<file path="src/rtl/countdown_timer_fsm.sv">
// Loadable N-bit down-counter with IDLE/RUN/PAUSE/DONE control, one-cycle done
// pulse, pause, abort and optional automatic reload of the latched start value.
module countdown_timer_fsm #(
  parameter int N = 5
) (
  input  logic         clk,
  input  logic         rst_n,
  input  logic         start,
  input  logic [N-1:0] load_val,
  input  logic         auto_reload,
  input  logic         pause,
  input  logic         stop,
  output logic [N-1:0] count,
  output logic         busy,
  output logic         done,
  output logic [1:0]   state
);

  typedef enum logic [1:0] {
    IDLE  = 2'b00,
    RUN   = 2'b01,
    PAUSE = 2'b10,
    DONE  = 2'b11
  } state_t;

  state_t       state_q, state_d;
  logic [N-1:0] count_q, count_d;
  logic [N-1:0] reload_q, reload_d;
  logic         busy_q, busy_d;
  logic         done_q, done_d;

  always_comb begin
    state_d  = state_q;
    count_d  = count_q;
    reload_d = reload_q;

    unique case (state_q)
      IDLE: begin
        if (start) begin
          count_d  = load_val;
          reload_d = load_val;
          state_d  = RUN;
        end
      end

      RUN: begin
        if (stop) begin
          count_d = '0;
          state_d = IDLE;
        end else if (pause) begin
          state_d = PAUSE;
        end else if (count_q > N'(1)) begin
          count_d = count_q - N'(1);
        end else begin
          // Covers both the final 1->0 step and a zero start value: never wraps.
          count_d = '0;
          state_d = DONE;
        end
      end

      PAUSE: begin
        if (stop) begin
          count_d = '0;
          state_d = IDLE;
        end else if (!pause) begin
          state_d = RUN;
        end
      end

      DONE: begin
        if (start) begin
          count_d  = load_val;
          reload_d = load_val;
          state_d  = RUN;
        end else if (stop) begin
          count_d = '0;
          state_d = IDLE;
        end else if (auto_reload && (reload_q != '0)) begin
          count_d = reload_q;
          state_d = RUN;
        end else begin
          count_d = '0;
          state_d = IDLE;
        end
      end

      default: begin
        count_d = '0;
        state_d = IDLE;
      end
    endcase

    // Flags track the next state so they register alongside it.
    busy_d = (state_d == RUN) || (state_d == PAUSE);
    done_d = (state_d == DONE);
  end

  always_ff @(posedge clk or negedge rst_n) begin
    if (!rst_n) begin
      state_q  <= IDLE;
      count_q  <= '0;
      reload_q <= '0;
      busy_q   <= 1'b0;
      done_q   <= 1'b0;
    end else begin
      state_q  <= state_d;
      count_q  <= count_d;
      reload_q <= reload_d;
      busy_q   <= busy_d;
      done_q   <= done_d;
    end
  end

  assign count = count_q;
  assign busy  = busy_q;
  assign done  = done_q;
  assign state = state_q;

endmodule

</file>
<file path="config.mk">
export PLATFORM = asap7
export DESIGN_NAME = countdown_timer_fsm
export DESIGN_NICKNAME = d
export VERILOG_FILES = /design/src/rtl/countdown_timer_fsm.sv
export SDC_FILE = /design/constraint.sdc
export NUM_CORES = 1
export LEC_CHECK = 0
export ABC_AREA = 1
export BUFFER_PORTS_ARGS = -buffer_cell BUFx4_ASAP7_75t_R
export CAP_MARGIN = 0
export CORE_MARGIN = 1.2
export CORE_UTILIZATION = 50
export CORNER = BC
export DETAILED_ROUTE_END_ITERATION = 7
export PLACE_DENSITY = 0.84
export SYNTH_ARGS = -nofsm -noshare
export SYNTH_HDL_FRONTEND = slang
export SYNTH_SLANG_ARGS = --single-unit
export TNS_END_PERCENT = 10
</file>
<file path="constraint.sdc">
# times in ps, capacitances in fF
create_clock -name clk -period 360 [get_ports clk]
set_input_delay 36 -clock clk [delete_from_list [all_inputs] [get_ports clk]]
set_output_delay 36 -clock clk [all_outputs]
set_load 3 [all_outputs]
</file>
# Word-level counts from Yosys, hierarchy flattened
# Index checks and enable logic that the tools add are counted.
[classes]
n_eq_ne = 9
n_reduce_logical = 7
order_cmp = 1
n_addsub = 1
mux = 19
[ops]
columns = ["operator", "n"]
rows = [
  ["$mux 5", 8],
  ["$pmux 5 s4", 1],
  ["$mux 2", 6],
  ["$eq 2x2->1 const B", 4],
  ["$pmux 2 s4", 1],
  ["$gt 5x1->1 const B", 1],
  ["$reduce_bool 5->1", 1],
  ["$sub 5x1->5 const B", 1],
  ["$eq 2x1->1 const B", 2],
  ["$ne 2x2->1 const B", 2],
  ["$mux 1", 3],
  ["$ne 3x3->1 const B", 1],
  ["$reduce_and 3->1", 1],
  ["$logic_not 2->1", 1],
  ["$reduce_and 2->1", 1],
  ["$reduce_or 2->1", 1],
  ["$logic_and 1x1->1", 1],
  ["$logic_or 1x1->1", 1],
]
[totals]
input_bits = 11
elab_cells = 42
ff_bits = 14

# Depth between registers and ports, before layout
# Gate-level depths: netlist (run 1).
[logic_depth]
word_depth = 8
ltp_mapped = 8
ltp_nobuf = 7

# Least setup slack after synthesis (run 1)
# No wires, ideal clock.
[synth_path]
path_kind = "register -> register"
startpoint = "register state_q[1] (netlist: state[1])"
endpoint = "register count_q[0] (netlist: count[0])"
path_stages_with_launch = 8
path_slack_ps = 198.5
n_path_buf = 1
t_arrival_ps = 146.5
path_cell_list = "DFFASRHQNx1 -> BUFx6f -> NOR2x2 -> INVx3 -> AOI21x1 -> NOR2x2 -> AND2x4 -> AOI21x1"
[synth_between]
elab_chain_len = 3
elab_cells_between_ends = 9
[synth_lines]
columns = ["item", "line_no", "source"]
rows = [
  ["from (decl)", "26", "state_t state_q, state_d;"],
  ["from (signal assigned)", "106", "state_q <= state_d;"],
  ["$eq 2x1->1, or another cell as far along", "37", "unique case (state_q)"],
  ["$ne 3x3->1 (no line) or $ne 2x2->1 (tied branches)", "--", ""],
  ["$reduce_and 3->1 (no line)", "--", ""],
  ["to (signal assigned)", "107", "count_q <= count_d;"],
  ["to (decl)", "27", "logic [N-1:0] count_q, count_d;"],
]
# Several ways; a longest one is shown, not always the timed one.
# A chain may end at the register's enable or synchronous reset.

# Final worst setup path (run 1)
[layout_path]
startpoint = "register state_q[1] (netlist: state[1])"
endpoint = "register reload_q[4]"
[layout_between]
elab_chain_len = 3
elab_cells_between_ends = 4
[layout_lines]
columns = ["item", "line_no", "source"]
rows = [
  ["$eq 2x2->1 or $logic_not 2->1 (tied branches)", "37", ""],
  ["$reduce_or 2->1 (no line) (*)", "--", ""],
  ["$reduce_and 2->1 (no line) (*)", "--", ""],
  ["to (signal assigned)", "108", "reload_q <= reload_d;"],
  ["to (decl)", "28", "logic [N-1:0] reload_q, reload_d;"],
]
# Mark *: on every way between the ends. The rest lies on a longest branch, timed or not.

==> results.md, run 1 <==
- WL per Instance: 1.337 um
- DRT iter0 DRCs: 17
- Peak supply drop: 10.12 mV
- Reg2reg start: state[1]
- First-pass GRT wire length: 488 um
- Synth Register Bits: 14
- Top-count cell post-synth: NAND2x1
- Post-synth top cells: NAND2x1 (24), INVx1 (19), DFFASRHQNx1 (14)
- Via/cell ratio: 5.620
- Kind of critical path: reg -> reg
- Die Y: 8.225 um
- Crit path max fanout: 10
- I/O pin count: 20
- H-tree Lvls: 1
- Setup slack, reg-to-reg: 164 ps
- Die width: 8.225 um
- Synth top area cells: DFFASRHQNx1 (31%), NAND2x1 (12%), AOI21x1 (8.9%)
- Layout cell share with drive strength beyond 1: 28.92%
- Routability Congestion: 0.4531
- Clock Latency Late Sink: 32 ps
- GRT overflow: 0
- R2R depth: 4
- Post-synth top flop: DFFASRHQNx1
- Skew final: 2.418 ps
- Worst Setup Start Kind: register
- Post-synth top area share: 31.27%
- Total number of vias: 1169
- # DRC: 0
- Pleak: 10.71 nW
- Hpwl dp: 235.1 um
- Antenna diode count: 0
- Synth unique cells: 23
- Slew @ Worst Pin: 72.63 ps
- Mapped Avg Cell Area: 0.1230 um2
- Fmax: 5093 MHz
- TritonCTS Buffers: 3
- FF-to-FF End: reload_q[4]
- Post_cts resized: 0
- Setup crit end kind: register
- Syn-to-layout area delta: 19.76%
- Root buf cell: BUFx2
- CP delay by family, top: flip-flops
- Fin worst setup slack: 163.7 ps
- Setup violations, final: 0
- Slowest stage delay, CP: 72 ps
- Max-Cap Viols: 0
- Rows: 21
- Hold Vio Cnt, Final: 0
- Mapped cell area: 16.97 um2
- PwrDens: 17800 nW/um2
- Largest net degree at the start of global routing: 15
- Final worst path period share: 54.54%
- Final Max Tran Viols: 0
- # hold bufs at CTS: 0
- Final WL: 278 um
- Setup tns final: 0 ps
- WP buf/inv: 1
- Register clock-pin slew on the reported worst setup and hold paths: 20 ps
- CTS tree: built
- Final #Nets: 178
- Ys async rst share: 100.0%
- WP data required: 380 ps
- Core Footprint: 32.76 um2
- Post-Syn Instances: 138
- Port Buf Inserts: 19
- Post-synthesis sequential area ratio: 31.27%
- Hold slack: 3.295 ps
- First-pass iteration count of the detailed router: 2
- Clock buffer depth: 2
- TritonCTS Sinks: 14
- Headroom to the max-slew limit: 77.30%
- Yosys warnings: 1
- Area leader, netlist: DFFASRHQNx1
- Number of global-route vias before repair: 1116
- Die Area: 67.65 um2
- Crit path time final: 196.3 ps
- Post-CTS setup buffers: 0
- Antenna-violating nets left: 0
- Outcome: finished, final reports clean
- Hold crit path type: in -> async
- Initial core utilization: 51.80%
- Unrepaired setup endpoints after global routing: no
- Critical path, cell by cell: NOR2x2 > INVx3 > AO21x1 > OA21x2
- Place WS: 167.9 ps
- WP data arrival: 216 ps
- Crit-path slowest cell: DFFASRHQNx1
- Gr usage total: 5.623%
-- layer usage --
layer / wire length, um / global-route usage, % / part of all wire (%) / up-vias
M1: - / - / - / 466
M2: 102 / 12.73 / 37 / 628
M3: 133 / 10.81 / 48 / 62
M4: 28 / 1.828 / 10 / 13
M5: 14 / 2.277 / 5.0 / 0
M6: 0 / 0 / 0 / 0
M7: 0 / 0 / 0 / -
-- flip-flops by register name, indices dropped and copies added (netlist names) --
register  flops
busy          1
count         5
done          1
reload_q      5
state         2
-- cells by family after synthesis --
logic type	share of synthesized area, %
compound gates	22.16
xor+xnor	2.835
buf+inv	11.34
flops	31.27
other cells	0.2577
simple gates	32.13
-- how the worst max path moves through the flow --
stage,from,end,cells past startpoint
5_1_grt,state[1],reload_q[4],4
2_1_floorplan,state[1],count[0],7
6_report,state[1],reload_q[4],4
4_1_cts,state[1],reload_q[4],4
3_3_place_gp,state[1],reload_q[1],4
3_5_place_dp,state[1],reload_q[0],4
-- cells in the final DEF, fill, tap and decap left out --
cell type / n
NOR2x2: 2
INVx1: 19
INVx3: 2
BUFx4: 19
TIEHIx1: 14
OA21x2: 6
XOR2x2: 2
AND2x4: 4
AO21x1: 2
AND2x2: 5
NAND2x1: 24
AND3x1: 5
OAI21x1: 10
NAND3x1: 3
AOI22x1: 2
BUFx8: 1
AOI21x1: 13
XNOR2x2: 1
NOR3x1: 1
BUFx2: 3
NOR2x1: 11
DFFASRHQNx1: 14
INVx2: 3
-- metrics by stage --
stage	cell area, um2	util (%)	power (W)	cells
2_1_floorplan	17.54	-	0.0002904	151
3_3_place_gp	19.93	60.84	0.0003181	204
3_5_place_dp	19.93	60.84	0.0003211	204
4_1_cts	20.32	62.04	0.0003641	208
5_1_grt	20.32	62.04	0.0003764	208
6_report	20.32	62.04	0.0003617	208
-- worst reg2reg max path, stage delays in order (launching register included) --
cell and delay (ps):
DFFASRHQNx1 72, NOR2x2 29, INVx3 17, AO21x1 40, OA21x2 27
-- where the power goes --
part	switching, W	total [W]	internal (W)	leakage [nW]
clock	0.0000199	0.0000436	0.0000237	0.283
sequential	0.0000364	0.000121	0.0000845	1.63
combinational	0.0000995	0.000197	0.0000976	8.80
-- cell type report --
type,count,area [um2]
well taps,42,1.225
inverters,24,1.152
repair buffers,19,1.939
multi-input cells,91,9.696
tie cells,14,0.6124
clock buffers,4,0.3937
fillers,192,12.44
flip-flops and latches,14,5.307
(Power assumes the default switching activity.)
==> run 2, diff against run 1 <==
- ABC_AREA: 1 -> 0
- CORE_UTILIZATION: 50 -> 49
- PLACE_DENSITY: 0.84 -> 0.87
- clock period: 360 -> 180 ps (I/O delays scaled with it)
==> run 2 against run 1 <==
  * Combinational power grew to 2.6 times the previous value
  * Synthesized cell count is 30% lower
  * Fmax grew 11%
  * Critical path type unchanged
  * Global-route usage up 0.26 points
  * Non-clock buffer count increased by 9
  * Sequential share of layout area rose by 3.2 points
  * Clock skew down 0.43 ps
  * Clock power up 97%
  * Core utilization increased by 5.4 points
  * Critical endpoint is now count[0]
  * Flip-flop and latch count is the same
  * Sequential power rose by 100%
  * Hold slack improved by 0.094 ps
==> results.md, run 2 <==
- Outcome: finished, final reports clean
- Setup slack, reg-to-reg: 4 ps (-160 ps)
- Top-count cell post-synth: INVx1
- M2 wire length: 88 um (-14%)
- CTS tree: built
- Switching pwr: 0.0003415 W (+120%)
- Internal Power: 0.0004941 W (+140%)
- Fmax: 5673 MHz (+11%)
- Adder-cell share of the synthesized area: 0% (unchanged)
- DRT iter0 DRCs: 22 (+5)
- Max-Cap Viols: 0 (unchanged)
- CP delay by family, top: flip-flops
- Final Max Tran Viols: 0 (unchanged)
- Hold Vio Cnt, Final: 0 (unchanged)
- Crit path launch: state[0]
- Clock Latency Late Sink: 31 ps (about the same)
- Yosys warnings: 1 (unchanged)
- WP data arrival: 194 ps (-22 ps)
- Antenna-violating nets left: 0 (unchanged)
- Headroom to the max-slew limit: 81.04% (+3.7 points)
- Crit path max fanout: 6 (-4)
- Power share of the clock group: 10.3% (-1.8 points)
- Initial core utilization: 50.84% (-0.96 points)
- TritonCTS Buffers: 3 (unchanged)
- Synth Register Bits: 14 (unchanged)
- I/O pin count: 20 (unchanged)
- Hpwl dp: 209 um (-11%)
- Rows: 19 (-9.5%)
- Most frequent cells in the layout: BUFx4 (19), INVx1 (17), DFFASRHQNx1 (14), TIEHIx1 (14), NOR2x1 (8)
- Kind of critical path: reg -> reg
- M4 routed WL: 25 um (-11%)
- WL per Instance: 1.500 um (+12%)
- Final #Nets: 150 (-16%)
- Slowest stage delay, CP: 57 ps (-15 ps)
- Routability Congestion: 0.4896 (+8.1%)
- Post-synth top flop: DFFASRHQNx1
- Antenna diode count: 0 (unchanged)
- Skew final: 1.986 ps (-0.4313 ps)
- Syn-to-layout area delta: 32.56%
- PwrDens: 46140 nW/um2 (+160%)
- Placed insts: 169 (-17%)
- Ys async rst share: 100.0% (unchanged)
- M3 Wirelength: 138 um (+3.8%)
- Crit-path slowest cell: DFFASRHQNx1
- Simple-Gate Fraction of Synth Area: 21.99% (-10 points)
- Mapped Avg Cell Area: 0.1408 um2 (+15%)
- CP Capture Point: count[0]
- Slew @ Worst Pin: 60.69 ps (-11.94 ps)
- Via/cell ratio: 6.119 (+8.9%)
- Root buf cell: BUFx2
- Synth top area cells: DFFASRHQNx1 (39%), INVx1 (5.4%), OA22x2 (5.3%)
- Hold slack: 3.390 ps (+0.09437 ps)
- Post-synth top cells: INVx1 (17), DFFASRHQNx1 (14), NOR2x1 (8)
- Layout Utilization: 67.39% (+5.4 points)
- Port Buf Inserts: 19 (unchanged)
- First-pass iteration count of the detailed router: 2 (unchanged)
- Post_cts resized: 0 (unchanged)
- Hold crit path type: in -> reg
- Post-Syn Instances: 97 (-30%)
- DR top layer: M5
- Largest family of logic cells by synthesized area: compound AO/OA/AOI/OAI gates
- Die Area: 58.98 um2 (-13%)
- Cell area after layout: 18.11 um2 (-11%)
- TritonCTS Sinks: 14 (unchanged)
- GRT overflow: 0 (unchanged)
- WP buf/inv: 2 (+1)
- Final WL: 264 um (-5.0%)
- Pleak: 9.006 nW (-16%)
- Critical path, cell by cell: BUFx3 > AOI221x1 > NOR2x1 > BUFx6f > AOI22x1
- Peak supply drop: 15.35 mV (+52%)
- H-tree Lvls: 1 (unchanged)
- Final worst path period share: 97.92% (+43 points)
- Gr usage total: 5.879% (+0.26 points)
- Layout cell share with drive strength beyond 1: 43.48% (+15 points)
- Core Footprint: 26.87 um2 (-18%)
- Compound-Gate Fraction of Synth Area: 28.07% (+5.9 points)
- Register clock-pin slew on the reported worst setup and hold paths: 19 ps (about the same)
- Die width: 7.680 um (-6.6%)
- # DRC: 0 (unchanged)
- Power Total: 0.0008356 W (+130%)
- Clock buffer depth: 2 (unchanged)
- Comb pwr share: 60.6% (+6.1 points)
- Most common cell after layout, fill and taps aside: BUFx4
- Sequential Power Share: 29.2% (-4.2 points)
- Placed Area: 17.42 um2 (-13%)
- Setup crit end kind: register
- Number of global-route vias before repair: 1044 (-6.5%)
- WP data required: 197 ps (-182 ps)
- Largest net degree at the start of global routing: 15 (unchanged)
- Area leader, netlist: DFFASRHQNx1
- Sw Ratio: 40.86% (-2.2 points)
- Setup violations, final: 0 (unchanged)
- First-pass GRT wire length: 446 um (-8.6%)
- Levels on crit path: 5 (+1)
- FF-to-FF End: count[0]
- Post-synthesis sequential area ratio: 38.85% (+7.6 points)
- Synth unique cells: 35 (+52%)
- Fin cells: 176 (-15%)
- Post-synth top area share: 38.85% (+7.6 points)
- Die Y: 7.680 um (-6.6%)
- Reg2reg start: state[0]
- Xor-xnor portion of the synthesized cell area: 1.281% (-1.6 points)
- Worst Setup Start Kind: register
- Mapped cell area: 13.66 um2 (-20%)
- Total number of vias: 1077 (-7.9%)
- R2R depth: 5 (+1)
- Crit path time final: 176.3 ps (-20.09 ps)
==> run 2: layout make-up <==
cell class                 count  area (um2)
timing repair buffer          28       2.756
multi-input combinational     58       7.013
tap                           38       1.108
fill                         130       8.763
inverter                      20      0.9185
sequential                    14       5.307
tie                           14      0.6124
clock buffer                   4      0.3937
==> run 2: worst min-delay path by stage <==
| stage | cells after the start | from | endpoint |
|---|---|---|---|
| after CTS | 2 | load_val[3] | reload_q[3] |
| after global placement | 1 | rst_n | busy |
| final | 2 | load_val[3] | reload_q[3] |
| after floorplan | 0 | rst_n | busy |
| after detailed placement | 1 | rst_n | state[1] |
| after global routing | 2 | load_val[2] | reload_q[2] |
==> run 2: power groups by stage <==
stage / Combinational (W) / Clock, W / Sequential (W)
after detailed placement: 0.000489 / 0 / 0.000246
final: 0.000506 / 0.0000857 / 0.000244
after CTS: 0.000492 / 0.0000864 / 0.000243
after floorplan: 0.000391 / 0 / 0.000233
after global placement: 0.000484 / 0 / 0.000244
after global routing: 0.000528 / 0.0000912 / 0.000247
==> run 2: repair_timing <==
action	in CTS	in global routing
setup endpoints to repair	0	5
hold buffers	2	0
hold endpoints to repair	14	0
setup buffers	0	1
==> run 2: cell families after synthesis <==
kind of cell,after synthesis
buf+inv,24
simple gates,29
other cells,1
xor+xnor,1
flops,14
compound gates,28
==> run 2: per-layer routing <==
metal	track usage, %	up-vias
M1	-	405
M2	12.38	575
M3	11.99	81
M4	1.624	16
M5	2.681	0
M6	0	0
M7	0	-
==> run 2: stage by stage <==
step / TNS (ps) / setup slack [ps]
final: 0 / 3.741
after global routing: -1.519 / -0.6706
after CTS: 0 / 2.530
after detailed placement: 0 / 7.275
after global placement: 0 / 11.74
after floorplan: 0 / 11.73
